### config.mk
export PLATFORM = asap7
export DESIGN_NAME = i2s_stream_scheduler
export DESIGN_NICKNAME = d
export VERILOG_FILES = /design/src/rtl/i2s_stream_scheduler.sv
export SDC_FILE = /design/constraint.sdc
export NUM_CORES = 1
export LEC_CHECK = 0
export ABC_AREA = 1
export BUFFER_PORTS_ARGS = -buffer_cell BUFx2_ASAP7_75t_R
export CAP_MARGIN = 5
export CORE_ASPECT_RATIO = 1.75
export CORE_UTILIZATION = 55
export CORNER = TC
export CTS_CLUSTER_DIAMETER = 40
export CTS_CLUSTER_SIZE = 40
export DETAILED_ROUTE_END_ITERATION = 10
export PLACE_DENSITY = 0.75
export SYNTH_ARGS = -nofsm -noshare
export SYNTH_HDL_FRONTEND = slang
export SYNTH_SLANG_ARGS = --single-unit
### constraint.sdc
# times in ps, capacitances in fF
create_clock -name i2s_clk -period 1210 [get_ports i2s_clk]
set_input_delay 181.5 -clock i2s_clk [delete_from_list [all_inputs] [get_ports i2s_clk]]
set_output_delay 181.5 -clock i2s_clk [all_outputs]
set_load 0.5 [all_outputs]
### src/rtl/i2s_stream_scheduler.sv
// i2s_stream_scheduler: streams frame-RAM rows as serial words.
// Each row is a 16-bit header {nx, ny, 2'b00, row} followed by W = (nx+1)*(ny+1)
// payload words, then cfg_gap idle bits. Reads are prefetched two bits ahead so
// the serial stream has no bubbles across header, word and row boundaries.
module i2s_stream_scheduler (
  input  logic        i2s_clk,
  input  logic        rst,
  input  logic        enable,
  input  logic [3:0]  cfg_nx,
  input  logic [3:0]  cfg_ny,
  input  logic [5:0]  cfg_last_row,
  input  logic [3:0]  cfg_gap,
  output logic        rd_en,
  output logic [13:0] rd_addr,
  input  logic [15:0] rd_data,
  output logic        i2s_data,
  output logic        busy,
  output logic        row_done,
  output logic        frame_done
);

  typedef enum logic [1:0] {IDLE, HEADER, PAYLOAD, GAP} state_t;

  state_t      state_q, state_d;
  logic [3:0]  bit_q, bit_d;       // bit index in header/word, or gap cycle count
  logic [7:0]  word_q, word_d;     // payload word index within the row
  logic [5:0]  row_q, row_d;
  logic [13:0] base_q, base_d;     // RAM address of word 0 of the current row
  logic [15:0] sr_q, sr_d;         // output shifter, MSB drives i2s_data
  logic [3:0]  nx_q, nx_d, ny_q, ny_d, gap_q, gap_d;
  logic [5:0]  last_q, last_d;
  logic [8:0]  words_q, words_d;   // W, latched once per frame
  logic        rd_en_q, rd_en_d;
  logic [13:0] rd_addr_q, rd_addr_d;
  logic        busy_q, busy_d, row_done_q, row_done_d, frame_done_q, frame_done_d;

  logic        start_frame, next_row;
  logic [8:0]  w_new;
  logic [7:0]  wlast;

  assign w_new = (9'(cfg_nx) + 9'd1) * (9'(cfg_ny) + 9'd1);
  assign wlast = 8'(words_q - 9'd1);

  // Next-state logic; outputs are computed from the next state so they register cleanly.
  always_comb begin
    state_d     = state_q;
    bit_d       = bit_q;
    word_d      = word_q;
    row_d       = row_q;
    base_d      = base_q;
    sr_d        = sr_q;
    nx_d        = nx_q;
    ny_d        = ny_q;
    gap_d       = gap_q;
    last_d      = last_q;
    words_d     = words_q;
    start_frame = 1'b0;
    next_row    = 1'b0;

    case (state_q)
      IDLE: if (enable) start_frame = 1'b1;
      HEADER: begin
        bit_d = bit_q + 4'd1;
        sr_d  = {sr_q[14:0], 1'b0};
        if (bit_q == 4'd15) begin
          state_d = PAYLOAD;
          bit_d   = 4'd0;
          word_d  = 8'd0;
          sr_d    = rd_data;
        end
      end
      PAYLOAD: begin
        bit_d = bit_q + 4'd1;
        sr_d  = {sr_q[14:0], 1'b0};
        if (bit_q == 4'd15) begin
          if (word_q == wlast) begin
            if (gap_q != 4'd0) begin
              state_d = GAP;
              bit_d   = 4'd0;
              sr_d    = 16'd0;
            end else begin
              next_row = 1'b1;
            end
          end else begin
            word_d = word_q + 8'd1;
            bit_d  = 4'd0;
            sr_d   = rd_data;
          end
        end
      end
      GAP: begin
        bit_d = bit_q + 4'd1;
        sr_d  = 16'd0;
        if (bit_q == gap_q - 4'd1) next_row = 1'b1;
      end
      default: state_d = IDLE;
    endcase

    // Row boundary: enable is only looked at here, so a row is never truncated.
    if (next_row) begin
      if (!enable) begin
        state_d = IDLE;
        row_d   = 6'd0;
        base_d  = 14'd0;
        bit_d   = 4'd0;
        word_d  = 8'd0;
        sr_d    = 16'd0;
      end else if (row_q == last_q) begin
        start_frame = 1'b1;
      end else begin
        state_d = HEADER;
        row_d   = row_q + 6'd1;
        base_d  = base_q + 14'(words_q);
        bit_d   = 4'd0;
        word_d  = 8'd0;
        sr_d    = {nx_q, ny_q, 2'b00, row_q + 6'd1};
      end
    end

    // Row 0 of every frame re-latches the configuration.
    if (start_frame) begin
      state_d = HEADER;
      nx_d    = cfg_nx;
      ny_d    = cfg_ny;
      gap_d   = cfg_gap;
      last_d  = cfg_last_row;
      words_d = w_new;
      row_d   = 6'd0;
      base_d  = 14'd0;
      bit_d   = 4'd0;
      word_d  = 8'd0;
      sr_d    = {cfg_nx, cfg_ny, 2'b00, 6'd0};
    end

    // Prefetch at bit 14 so data is on rd_data during bit 15 and loads without a bubble.
    rd_en_d   = (bit_d == 4'd14) &&
                ((state_d == HEADER) || ((state_d == PAYLOAD) && (word_d != wlast)));
    rd_addr_d = rd_addr_q;
    if (rd_en_d)
      rd_addr_d = (state_d == HEADER) ? base_d : base_d + 14'(word_d) + 14'd1;
    row_done_d   = (state_d == PAYLOAD) && (bit_d == 4'd15) && (word_d == wlast);
    frame_done_d = row_done_d && (row_d == last_q);
    busy_d       = (state_d != IDLE);
  end

  // State and registered outputs; reset overrides everything.
  always_ff @(posedge i2s_clk) begin
    if (rst) begin
      state_q      <= IDLE;
      bit_q        <= 4'd0;
      word_q       <= 8'd0;
      row_q        <= 6'd0;
      base_q       <= 14'd0;
      sr_q         <= 16'd0;
      nx_q         <= 4'd0;
      ny_q         <= 4'd0;
      gap_q        <= 4'd0;
      last_q       <= 6'd0;
      words_q      <= 9'd1;
      rd_en_q      <= 1'b0;
      rd_addr_q    <= 14'd0;
      busy_q       <= 1'b0;
      row_done_q   <= 1'b0;
      frame_done_q <= 1'b0;
    end else begin
      state_q      <= state_d;
      bit_q        <= bit_d;
      word_q       <= word_d;
      row_q        <= row_d;
      base_q       <= base_d;
      sr_q         <= sr_d;
      nx_q         <= nx_d;
      ny_q         <= ny_d;
      gap_q        <= gap_d;
      last_q       <= last_d;
      words_q      <= words_d;
      rd_en_q      <= rd_en_d;
      rd_addr_q    <= rd_addr_d;
      busy_q       <= busy_d;
      row_done_q   <= row_done_d;
      frame_done_q <= frame_done_d;
    end
  end

  assign rd_en      = rd_en_q;
  assign rd_addr    = rd_addr_q;
  assign i2s_data   = sr_q[15];
  assign busy       = busy_q;
  assign row_done   = row_done_q;
  assign frame_done = frame_done_q;

endmodule

==> out/summary.txt, run 1 <==
PLACED DESIGN
---------------------------------------------------------------------------------
HPWL after detailed placement                                             1980 um
IO buf count                                                                   55
Final weighted congestion in routability-driven placement                   0.573

CLOCK NETWORK
---------------------------------------------------------------------------------
Number of sinks on the clock net                                               95
Worst skew pair latency                                                     71 ps
Post-cts repair resize count                                                    0
Clock root cell                                                      BUFx4_ASAP7_75t_R
Clock buffers created by TritonCTS                                              9
Number of H-tree levels                                                         3
TritonCTS clock tree                                                         done
Quantity of hold-fixing buffers added after cts                                 0
Clock slew seen by the registers of the worst setup and hold paths          32 ps
Clock Tree Buf Depth                                                            2
Post-CTS setup buffers                                                          0

YOSYS
---------------------------------------------------------------------------------
Warning count from the yosys run                                                1
Unique cell type count in the Yosys netlist                                    38
Syn Nets                                                                    1,123
Sequential area share after synthesis                                       22.8%
Leading cell type by number of instances after synthesis             INVx1_ASAP7_75t_R
Fraction of synthesized cell area taken by the top area cell type           22.8%
Synthesized area divided by synthesized cell count                     0.113 um^2
Area of the mapped netlist                                               121 um^2
Biggest area consumer among synthesized cells                        DFFHQNx1_ASAP7_75t_R
Dominant cells by area after synthesis                               DFFHQNx1_ASAP7_75t_R (23%), NOR2x1_ASAP7_75t_R (9.6%), NAND2x1_ASAP7_75t_R (7.9%)
Synth top cells by count                                             INVx1_ASAP7_75t_R (161), NOR2x1_ASAP7_75t_R (133), NAND2x1_ASAP7_75t_R (109)
Number of synthesized register bits                                            95
Share of flip-flops with an asynchronous set or reset                          0%
Most used flip-flop cell after synthesis                             DFFHQNx1_ASAP7_75t_R
Synthesized instance count                                                  1,076

ROUTING
---------------------------------------------------------------------------------
Router iterations before antenna repair                                         4
Detailed-route vias per instance                                             6.84
Post-detailed-route wirelength per cell                                   1.98 um
DRC violation total after the first TritonRoute iteration                     157
Overall via count from detail_route                                         8,523
Count of antenna-violating nets left after detailed routing                     0
DR DRC count                                                                    0
Detailed Route WL                                                         2470 um

FINAL LAYOUT
---------------------------------------------------------------------------------
Number of fill cells                                                        1,250
Diode insertion count for antenna repair                                        0
Number of nets in the layout                                                1,144
Share of post-route cells with drive strength above 1                       24.9%
Area Overhead vs Synth                                                      5.55%
Post-route core utilization                                                 58.9%

TIMING
---------------------------------------------------------------------------------
Post-route clock period utilization                                         70.2%
Worst slew slack as a fraction of its limit                                 31.8%
Crit path time final                                                       849 ps
Max Slew Vio Count                                                              0
Setup repair after global routing missed its margin                         false
Tightest Pin Transition                                                    218 ps
Maximum operating frequency                                              1180 MHz
Setup Skew                                                                6.45 ps
Number of hold-slack violations in the final timing report                      0
Total negative setup slack                                                   0 ps
Count of endpoints failing setup in the final report                            0

PWR
---------------------------------------------------------------------------------
Net load switching power                                                0.0833 mW
Proportion of power drawn by combinational gates                            31.5%
Share of power burned in the clock network                                  24.2%
Switching power as a share of total power                                   36.4%
Worst VDD drop                                                          0.00109 V
Leakage component of the power                                             112 nW
Portion of total power attributed to sequential cells                       44.4%
Power density relative to cell area                                  1790 mW/mm^2
Cell-internal power                                                      0.145 mW

OUTCOME
---------------------------------------------------------------------------------
Outcome                                                                 completed

FLOORPLANNING
---------------------------------------------------------------------------------
Floorplan Core Area                                                      217 um^2
Die span in x                                                             13.2 um
Core Rows                                                                      72
Initial core utilization                                                    55.8%
Boundary Pins                                                                  56
Die Height                                                                21.6 um
Floorplan die area                                                       286 um^2

WORST SETUP PATH
---------------------------------------------------------------------------------
Critical path data arrival time                                            915 ps
Origin of the worst setup path                                         words_q[0]
Worst r2r path cells                                                           20
Kind of start point of the critical path                                     flop
Reg-to-reg critical path startpoint                                    words_q[0]
Worst setup EP type                                                          flop
Maximum fanout encountered on the critical timing path                         19
Type of the worst setup path                                         flop to flop
Data required time at the worst endpoint                                  1276 ps

HOLD PATH
---------------------------------------------------------------------------------
Hold_sp                                                                rd_addr[0]
Hold crit path type                                                  flop to flop
Cell depth of the worst hold path                                               1

GRT
---------------------------------------------------------------------------------
Pin count of the biggest net entering global routing                           59
First-pass GRT wire length                                                3920 um
GRT Util Overall                                                            10.8%
Global route total overflow                                                     0
Via count of the first global-routing pass                                  8,216

FLOW RUN
---------------------------------------------------------------------------------
Max-cap violation count                                                         0

-- placed cells by master (no fill, tap or decap), types with 47 or more instances in the layout --
cell type	synthesis	routed
INVx1_ASAP7_75t_R	161	161
AO21x1_ASAP7_75t_R	71	71
BUFx2_ASAP7_75t_R	39	55
DFFHQNx1_ASAP7_75t_R	95	95
AOI21x1_ASAP7_75t_R	66	66
XOR2x2_ASAP7_75t_R	47	47
NAND2x1_ASAP7_75t_R	109	109
OAI21x1_ASAP7_75t_R	61	61
NOR2x1_ASAP7_75t_R	133	133
AND2x2_ASAP7_75t_R	64	64
-- per-layer routing --
layer	track usage (%)	wire, um
M2	19.3	787
M3	27.2	1470
M4	2.02	150
M5	2.80	64
M6	0	0
M7	0	0
-- stage by stage --
stage	power (mW)	instance area, um^2	hold slack, ps	setup WS (ps)	instances
finish	0.229	128	51.4	361	1246
global route	0.236	128	53.8	324	1246
CTS	0.230	128	51.8	371	1246
detailed placement	0.178	126	52.4	378	1230
global placement	0.177	126	52.6	392	1230
floorplan	0.170	121	50.7	595	1076
-- final cells by class --
type	instances	area (um^2)	area share [%]
timing repair buffer	58	4.27	3.34
tap	144	4.20	3.28
inverter	167	7.41	5.78
multi-input combinational	766	82.4	64.3
clock inverter	7	1.18	0.922
sequential	95	27.7	21.6
clock buffer	9	0.919	0.717
-- path summary, 6_finish.rpt --
kind | to | slack [ps]
hold reg to reg | rd_addr[0] | 51
setup reg to reg | rd_addr[1] | 361
setup / recovery | rd_addr[1] | 361
hold / removal | rd_addr[0] | 51
-- power groups by stage --
stage | Clock [mW] | Sequential [mW] | Combinational [mW]
6_report | 0.0554 | 0.102 | 0.0720
5_1_grt | 0.0586 | 0.102 | 0.0753
4_1_cts | 0.0560 | 0.102 | 0.0721
3_5_place_dp | 0 | 0.106 | 0.0719
3_3_place_gp | 0 | 0.106 | 0.0715
2_1_floorplan | 0 | 0.103 | 0.0663
-- state kept, by name, indices dropped and copies added (netlist names), 2 cells and up --
name	flops
rd_addr	14
ny_q	4
state_q	2
word_q	8
gap_q	4
words_q	9
nx_q	4
bit_q	4
sr_q	16
row_q	6
last_q	6
base_q	14
-- cells by family after synthesis --
kind of cell    count (synthesis)  share of synthesized area [%]
buf+inv                       215                           9.27
xor+xnor                       63                           8.34
simple gates                  392                           30.5
fa+ha+maj                      10                           1.68
compound gates                301                           27.4
flops                          95                           22.8
-- critical path: stages (launching register included) --
cell,delay (ps)
DFFHQNx1_ASAP7_75t_R,103
NAND2x2_ASAP7_75t_R,67
NOR2x2_ASAP7_75t_R,36
NAND2x2_ASAP7_75t_R,26
NAND2x1_ASAP7_75t_R,22
AOI21x1_ASAP7_75t_R,21
OAI21x1_ASAP7_75t_R,13
NOR2x1_ASAP7_75t_R,25
NAND3x1_ASAP7_75t_R,21
OAI21x1_ASAP7_75t_R,100
OAI21x1_ASAP7_75t_R,115
OAI21x1_ASAP7_75t_R,48
NOR2x1_ASAP7_75t_R,26
NAND2x1_ASAP7_75t_R,22
NAND3x1_ASAP7_75t_R,12
NOR2x1_ASAP7_75t_R,12
AOI21x1_ASAP7_75t_R,11
OAI21x1_ASAP7_75t_R,64
NOR2x2_ASAP7_75t_R,38
INVx2_ASAP7_75t_R,29
OAI22x1_ASAP7_75t_R,17
No activity file was read; power rests on OpenSTA's default activity.
==> run 2: changes to the inputs <==
ABC_AREA = 0   (was 1)
clock period = 840 ps   (was 1210 ps; I/O delays follow)
==> out/summary.txt, run 2 <==
YOSYS
---------------------------------------------------------------------------------
Area of the mapped netlist                                               113 um^2   was 121 um^2
Leading cell type by number of instances after synthesis             INVx1_ASAP7_75t_R   unchanged
Synthesized area divided by synthesized cell count                     0.121 um^2   was 0.113 um^2
Syn Nets                                                                      986   was 1,123
Dominant cells by area after synthesis                               DFFHQNx1_ASAP7_75t_R (24%), AO32x1_ASAP7_75t_R (6.5%), XNOR2x2_ASAP7_75t_R (6.2%)   was DFFHQNx1_ASAP7_75t_R (23%), NOR2x1_ASAP7_75t_R (9.6%), NAND2x1_ASAP7_75t_R (7.9%)
Number of synthesized register bits                                            95   unchanged
Synthesized instance count                                                    939   was 1,076
Warning count from the yosys run                                                1   unchanged
Share of flip-flops with an asynchronous set or reset                          0%   unchanged
Sequential area share after synthesis                                       24.5%   was 22.8%
Biggest area consumer among synthesized cells                        DFFHQNx1_ASAP7_75t_R   unchanged
Most used flip-flop cell after synthesis                             DFFHQNx1_ASAP7_75t_R   unchanged
Fraction of synthesized cell area taken by the top area cell type           24.5%   was 22.8%
Unique cell type count in the Yosys netlist                                    49   was 38
Synth top cells by count                                             INVx1_ASAP7_75t_R (96), DFFHQNx1_ASAP7_75t_R (95), AO21x1_ASAP7_75t_R (76), NAND2x1_ASAP7_75t_R (76), AND2x2_ASAP7_75t_R (67)   was INVx1_ASAP7_75t_R (161), NOR2x1_ASAP7_75t_R (133), NAND2x1_ASAP7_75t_R (109)

PWR
---------------------------------------------------------------------------------
Power density relative to cell area                                  2780 mW/mm^2   was 1790 mW/mm^2
Worst VDD drop                                                          0.00150 V   was 0.00109 V
Leakage component of the power                                             108 nW   was 112 nW

HOLD PATH
---------------------------------------------------------------------------------
Hold crit path type                                                  flop to flop   unchanged

FINAL LAYOUT
---------------------------------------------------------------------------------
Number of nets in the layout                                                  989   was 1,144
Post-route core utilization                                                 58.9%   about the same
Biggest register                                                             sr_q   unchanged
Most frequent cells in the layout                                    INVx1_ASAP7_75t_R (95), DFFHQNx1_ASAP7_75t_R (95), AO21x1_ASAP7_75t_R (76), NAND2x1_ASAP7_75t_R (76), AND2x2_ASAP7_75t_R (67)   was INVx1_ASAP7_75t_R (161), NOR2x1_ASAP7_75t_R (133), NAND2x1_ASAP7_75t_R (109), DFFHQNx1_ASAP7_75t_R (95), AO21x1_ASAP7_75t_R (71)
Area Overhead vs Synth                                                      4.67%   was 5.55%
Number of flip-flops in the largest register                                   16   unchanged
Share of post-route cells with drive strength above 1                       36.1%   was 24.9%
Diode insertion count for antenna repair                                        0   unchanged
Final standard cell count with taps included and fillers excluded           1,085   was 1,246

TIMING
---------------------------------------------------------------------------------
Post-route clock period utilization                                         82.8%   was 70.2%
Number of hold-slack violations in the final timing report                      0   unchanged
Tightest Pin Transition                                                    185 ps   was 218 ps
Setup Skew                                                                5.55 ps   was 6.45 ps
Crit path time final                                                       696 ps   was 849 ps
Worst slew slack as a fraction of its limit                                 42.3%   was 31.8%
Setup repair after global routing missed its margin                         false   unchanged
Minimum setup slack in the final design                                    144 ps   was 361 ps
Max Slew Vio Count                                                              0   unchanged
Maximum operating frequency                                              1440 MHz   was 1180 MHz
Count of endpoints failing setup in the final report                            0   unchanged
Total negative setup slack                                                   0 ps   unchanged

FLOORPLANNING
---------------------------------------------------------------------------------
Core Rows                                                                      69   was 72
Die span in x                                                             12.8 um   was 13.2 um
Boundary Pins                                                                  56   unchanged
Floorplan die area                                                       269 um^2   was 286 um^2
Floorplan Core Area                                                      201 um^2   was 217 um^2
Initial core utilization                                                    56.3%   was 55.8%
Die Height                                                                21.0 um   was 21.6 um

CLOCK NETWORK
---------------------------------------------------------------------------------
Clock slew seen by the registers of the worst setup and hold paths          29 ps   was 32 ps
Clock root cell                                                      BUFx4_ASAP7_75t_R   unchanged
Clock Tree Buf Depth                                                            2   unchanged
Post-cts repair resize count                                                    0   unchanged
TritonCTS clock tree                                                         done   unchanged
Quantity of hold-fixing buffers added after cts                                 0   unchanged
Clock buffers created by TritonCTS                                              9   unchanged
Number of sinks on the clock net                                               95   unchanged
Worst skew pair latency                                                     69 ps   was 71 ps
Post-CTS setup buffers                                                          0   unchanged
Number of H-tree levels                                                         3   unchanged

ROUTING
---------------------------------------------------------------------------------
Detailed Route WL                                                         2520 um   was 2470 um
Overall via count from detail_route                                         8,573   was 8,523
Count of antenna-violating nets left after detailed routing                     0   unchanged
DRC violation total after the first TritonRoute iteration                     195   was 157
Router iterations before antenna repair                                         4   unchanged
DR DRC count                                                                    0   unchanged
Post-detailed-route wirelength per cell                                   2.32 um   was 1.98 um
Detailed-route vias per instance                                             7.90   was 6.84

PLACED DESIGN
---------------------------------------------------------------------------------
HPWL after detailed placement                                             1950 um   was 1980 um
Placed Cells                                                                1,069   was 1,230
Final weighted congestion in routability-driven placement                   0.637   was 0.573
IO buf count                                                                   55   unchanged
Worst slack, placed                                                        147 ps   was 378 ps

GRT
---------------------------------------------------------------------------------
First-pass GRT wire length                                                3860 um   was 3920 um
Pin count of the biggest net entering global routing                           70   was 59
GRT Util Overall                                                            11.3%   was 10.8%
Via count of the first global-routing pass                                  7,739   was 8,216
Global route total overflow                                                     0   unchanged

WORST SETUP PATH
---------------------------------------------------------------------------------
Type of the worst setup path                                         flop to flop   unchanged
Kind of start point of the critical path                                     flop   unchanged
Maximum fanout encountered on the critical timing path                         33   was 19
Data required time at the worst endpoint                                   897 ps   was 1276 ps
Worst setup EP type                                                          flop   unchanged
Critical path data arrival time                                            753 ps   was 915 ps

FLOW RUN
---------------------------------------------------------------------------------
Max-cap violation count                                                         0   unchanged

OUTCOME
---------------------------------------------------------------------------------
Outcome                                                                 completed   unchanged

## run 2: cell count changes after synthesis, moves of 11 or more
| cell | before | now |
|---|---|---|
| AND3x1_ASAP7_75t_R | 27 | 53 |
| AO32x1_ASAP7_75t_R | 26 | 63 |
| XOR2x2_ASAP7_75t_R | 47 | 24 |
| OR2x2_ASAP7_75t_R | 4 | 23 |
| NAND2x1_ASAP7_75t_R | 109 | 76 |
| BUFx2_ASAP7_75t_R | 39 | 56 |
| AOI21x1_ASAP7_75t_R | 66 | 11 |
| NAND3x1_ASAP7_75t_R | 18 | 7 |
| XNOR2x2_ASAP7_75t_R | 15 | 44 |
| OA211x2_ASAP7_75t_R | 16 | 46 |
| OAI21x1_ASAP7_75t_R | 61 | 17 |
| NOR2x1_ASAP7_75t_R | 133 | 24 |
| INVx1_ASAP7_75t_R | 161 | 96 |
## run 2: cell families (layout without fill, tap and decap cells)
group	Yosys count	after routing	share of synthesized area [%]
xor+xnor	75	75	10.7
simple gates	307	307	25.3
compound gates	278	278	28.1
flops	95	95	24.5
fa+ha+maj	19	19	2.85
buf+inv	165	173	8.58
## run 2: critical path, cell delays in order (launching register included)
cell	delay, ps
DFFHQNx1_ASAP7_75t_R	98
AND4x1_ASAP7_75t_R	53
XNOR2x2_ASAP7_75t_R	39
OR3x1_ASAP7_75t_R	33
AO21x1_ASAP7_75t_R	45
OA211x2_ASAP7_75t_R	84
OA211x2_ASAP7_75t_R	82
XNOR2x1_ASAP7_75t_R	27
OR4x1_ASAP7_75t_R	41
OA211x2_ASAP7_75t_R	37
OAI21x1_ASAP7_75t_R	75
AND2x2_ASAP7_75t_R	43
OA21x2_ASAP7_75t_R	22
## run 2: final cells by class
cell class	count	area (um^2)
Timing Repair Buffer	61	4.53
Clock inverter	4	0.598
Tap cell	138	4.02
Inverter	96	4.21
Sequential cell	95	27.7
Clock buffer	12	1.63
Multi-Input combinational cell	679	75.8
Fill cell	1109	82.7
## run 2: path summary, 6_finish.rpt
path,start,to,slack (ps),cells after the start
worst min-delay path,rd_addr[7],rd_addr[7],51,1
worst min register to register,rd_addr[7],rd_addr[7],51,1
worst max register to register,words_q[0],rd_addr[0],144,12
worst max-delay path,words_q[0],rd_addr[0],144,12
## run 2: power breakdown
group          internal, mW  leakage, nW  total, mW  switching [mW]
Combinational        0.0440         84.1     0.0918          0.0477
Sequential            0.140         21.1      0.148         0.00812
Clock                0.0402         2.64     0.0898          0.0496
Total                 0.224          108      0.330           0.105
## run 2: per-stage QoR
step / power, mW / hold slack, ps / cell area, um^2
4_1_cts: 0.330 / 51.4 / 119
6_report: 0.330 / 51.0 / 119
2_1_floorplan: 0.236 / 50.5 / 113
5_1_grt: 0.338 / 52.5 / 119
3_3_place_gp: 0.245 / 51.7 / 116
3_5_place_dp: 0.245 / 52.1 / 116
## run 2: layer usage
| metal | wire [um] | global-route usage (%) |
|---|---|---|
| M7 | 0 | 0 |
| M6 | 0 | 0 |
| M5 | 68 | 2.76 |
| M4 | 185 | 1.93 |
| M3 | 1520 | 28.6 |
| M2 | 737 | 20.0 |
==> run 3: changes to the inputs <==
clock period = 715 ps   (was 840 ps; I/O delays follow)
==> out/summary.txt, run 3 (synthesis gave the netlist of run 2 again) <==
FLOORPLANNING
---------------------------------------------------------------------------------
Initial core utilization                                                    56.3%   unchanged
Floorplan die area                                                       269 um^2   unchanged
Boundary Pins                                                                  56   unchanged
Floorplan Core Area                                                      201 um^2   unchanged
Die Height                                                                21.0 um   unchanged
Die span in x                                                             12.8 um   unchanged
Core Rows                                                                      69   unchanged

GRT
---------------------------------------------------------------------------------
Pin count of the biggest net entering global routing                           45   was 70
First-pass GRT wire length                                                3900 um   was 3860 um
Via count of the first global-routing pass                                  7,848   was 7,739
Global route total overflow                                                     0   unchanged
GRT Util Overall                                                            11.4%   was 11.3%

ROUTING
---------------------------------------------------------------------------------
Count of antenna-violating nets left after detailed routing                     0   unchanged
DR DRC count                                                                    0   unchanged
Post-detailed-route wirelength per cell                                   2.31 um   was 2.32 um
Overall via count from detail_route                                         8,479   was 8,573
Router iterations before antenna repair                                         4   unchanged
Detailed-route vias per instance                                             7.74   was 7.90
DRC violation total after the first TritonRoute iteration                     175   was 195
Detailed Route WL                                                         2530 um   was 2520 um

TIMING
---------------------------------------------------------------------------------
Worst slew slack as a fraction of its limit                                 48.7%   was 42.3%
Count of endpoints failing setup in the final report                            0   unchanged
Crit path time final                                                       653 ps   was 696 ps
Tightest Pin Transition                                                    164 ps   was 185 ps
Post-route clock period utilization                                         91.4%   was 82.8%
Maximum operating frequency                                              1530 MHz   was 1440 MHz
Post-route worst hold slack                                               50.8 ps   was 51.0 ps
Total negative setup slack                                                   0 ps   unchanged
Setup repair after global routing missed its margin                         false   unchanged
Setup Skew                                                                6.81 ps   was 5.55 ps
Max Slew Vio Count                                                              0   unchanged
Number of hold-slack violations in the final timing report                      0   unchanged

CLOCK NETWORK
---------------------------------------------------------------------------------
Post-cts repair resize count                                                    0   unchanged
Post-CTS setup buffers                                                          0   unchanged
Worst skew pair latency                                                     72 ps   was 69 ps
Number of H-tree levels                                                         3   unchanged
Clock buffers created by TritonCTS                                              9   unchanged
TritonCTS clock tree                                                         done   unchanged
Clock root cell                                                      BUFx4_ASAP7_75t_R   unchanged
Clock slew seen by the registers of the worst setup and hold paths          36 ps   was 29 ps
Quantity of hold-fixing buffers added after cts                                 0   unchanged
Number of sinks on the clock net                                               95   unchanged
Clock Tree Buf Depth                                                            2   unchanged

FINAL LAYOUT
---------------------------------------------------------------------------------
Final standard cell count with taps included and fillers excluded           1,095   was 1,085
Biggest register                                                             sr_q   unchanged
Diode insertion count for antenna repair                                        0   unchanged
Share of post-route cells with drive strength above 1                       36.8%   was 36.1%
Number of flip-flops in the largest register                                   16   unchanged
Area Overhead vs Synth                                                      5.23%   was 4.67%
Most frequent cells in the layout                                    INVx1_ASAP7_75t_R (95), DFFHQNx1_ASAP7_75t_R (95), AO21x1_ASAP7_75t_R (76), NAND2x1_ASAP7_75t_R (76), AND2x2_ASAP7_75t_R (67)   unchanged
Number of nets in the layout                                                  999   was 989

WORST SETUP PATH
---------------------------------------------------------------------------------
Critical path data arrival time                                            711 ps   was 753 ps
Maximum fanout encountered on the critical timing path                          4   was 33
Worst-case register-to-register setup slack                                 62 ps   was 144 ps
Worst r2r path cells                                                           21   was 12
Worst setup EP type                                                          flop   unchanged
Reg-to-reg critical path startpoint                                     base_q[0]   was words_q[0]
Data required time at the worst endpoint                                   773 ps   was 897 ps
Kind of start point of the critical path                                     flop   unchanged
Type of the worst setup path                                         flop to flop   unchanged
Endpoint of the worst-slack reg-to-reg timing path                    rd_addr[13]   was rd_addr[0]

PWR
---------------------------------------------------------------------------------
Power density relative to cell area                                  3200 mW/mm^2   was 2780 mW/mm^2
Worst VDD drop                                                          0.00180 V   was 0.00150 V
Leakage component of the power                                             109 nW   was 108 nW

OUTCOME
---------------------------------------------------------------------------------
Outcome                                                                 completed   unchanged

PLACED DESIGN
---------------------------------------------------------------------------------
Placed Cells                                                                1,079   was 1,069
HPWL after detailed placement                                             1970 um   was 1950 um
IO buf count                                                                   55   unchanged
Final weighted congestion in routability-driven placement                   0.611   was 0.637

HOLD PATH
---------------------------------------------------------------------------------
Hold worst-path end                                                    rd_addr[7]   unchanged
Cell depth of the worst hold path                                               1   unchanged
Hold_sp                                                                rd_addr[7]   unchanged
Hold crit path type                                                  flop to flop   unchanged

FLOW RUN
---------------------------------------------------------------------------------
Max-cap violation count                                                         0   unchanged

[run 3: critical path: stages (launching register included)]
cell and delay, ps:
DFFHQNx1_ASAP7_75t_R 72, NOR2x1_ASAP7_75t_R 25, FAx1_ASAP7_75t_R 22, INVx1_ASAP7_75t_R 18
FAx1_ASAP7_75t_R 19, INVx1_ASAP7_75t_R 18, FAx1_ASAP7_75t_R 31, MAJx2_ASAP7_75t_R 38
MAJx2_ASAP7_75t_R 31, MAJx2_ASAP7_75t_R 29, MAJx2_ASAP7_75t_R 32, FAx1_ASAP7_75t_R 22
INVx1_ASAP7_75t_R 15, AO21x1_ASAP7_75t_R 30, OR4x1_ASAP7_75t_R 50, OR3x1_ASAP7_75t_R 37
XOR2x2_ASAP7_75t_R 29, AND2x2_ASAP7_75t_R 22, AND2x2_ASAP7_75t_R 20, OA211x2_ASAP7_75t_R 33
AO221x1_ASAP7_75t_R 31, NOR2x1_ASAP7_75t_R 12
[run 3: worst max path at each step]
stage / from / end / cells past startpoint
5_1_grt: base_q[0] / rd_addr[13] / 21
2_1_floorplan: words_q[0] / rd_addr[13] / 22
4_1_cts: base_q[0] / rd_addr[13] / 21
3_5_place_dp: cfg_ny[0] / words_q[6] / 15
6_report: base_q[0] / rd_addr[13] / 21
3_3_place_gp: cfg_ny[0] / words_q[6] / 15
[run 3: metrics by stage]
stage	total power [mW]	area, um^2	setup slack (ps)	utilization (%)
3_5_place_dp	0.290	117	62.5	58.2
3_3_place_gp	0.289	117	73.5	58.2
5_1_grt	0.391	119	43.8	59.2
2_1_floorplan	0.277	113	77.3	-
6_report	0.381	119	61.6	59.2
4_1_cts	0.382	119	60.5	59.2
[run 3: metal layers]
layer	wire length (um)	share of wire [%]	global-route usage [%]	vias up
M1	-	-	-	3308
M2	740	29	20.1	4681
M3	1500	59	28.3	422
M4	185	7.3	2.26	68
M5	98	3.9	3.63	0
M6	0	0	0	0
M7	0	0	0	-
[run 3: layout make-up]
cell class / count / area (um^2)
multi-input combinational: 679 / 75.8
inverter: 96 / 4.21
clock inverter: 7 / 1.06
clock buffer: 9 / 0.919
sequential: 95 / 27.7
timing repair buffer: 71 / 5.41
tap: 138 / 4.02
fill: 1108 / 82.1
[run 3: power breakdown]
| part | switching, mW | total [mW] | internal, mW | leakage (nW) |
|---|---|---|---|---|
| registers | 0.00787 | 0.172 | 0.164 | 21.1 |
| logic | 0.0579 | 0.111 | 0.0531 | 85.4 |
| clock network | 0.0666 | 0.0976 | 0.0310 | 2.28 |
| total | 0.132 | 0.381 | 0.249 | 109 |
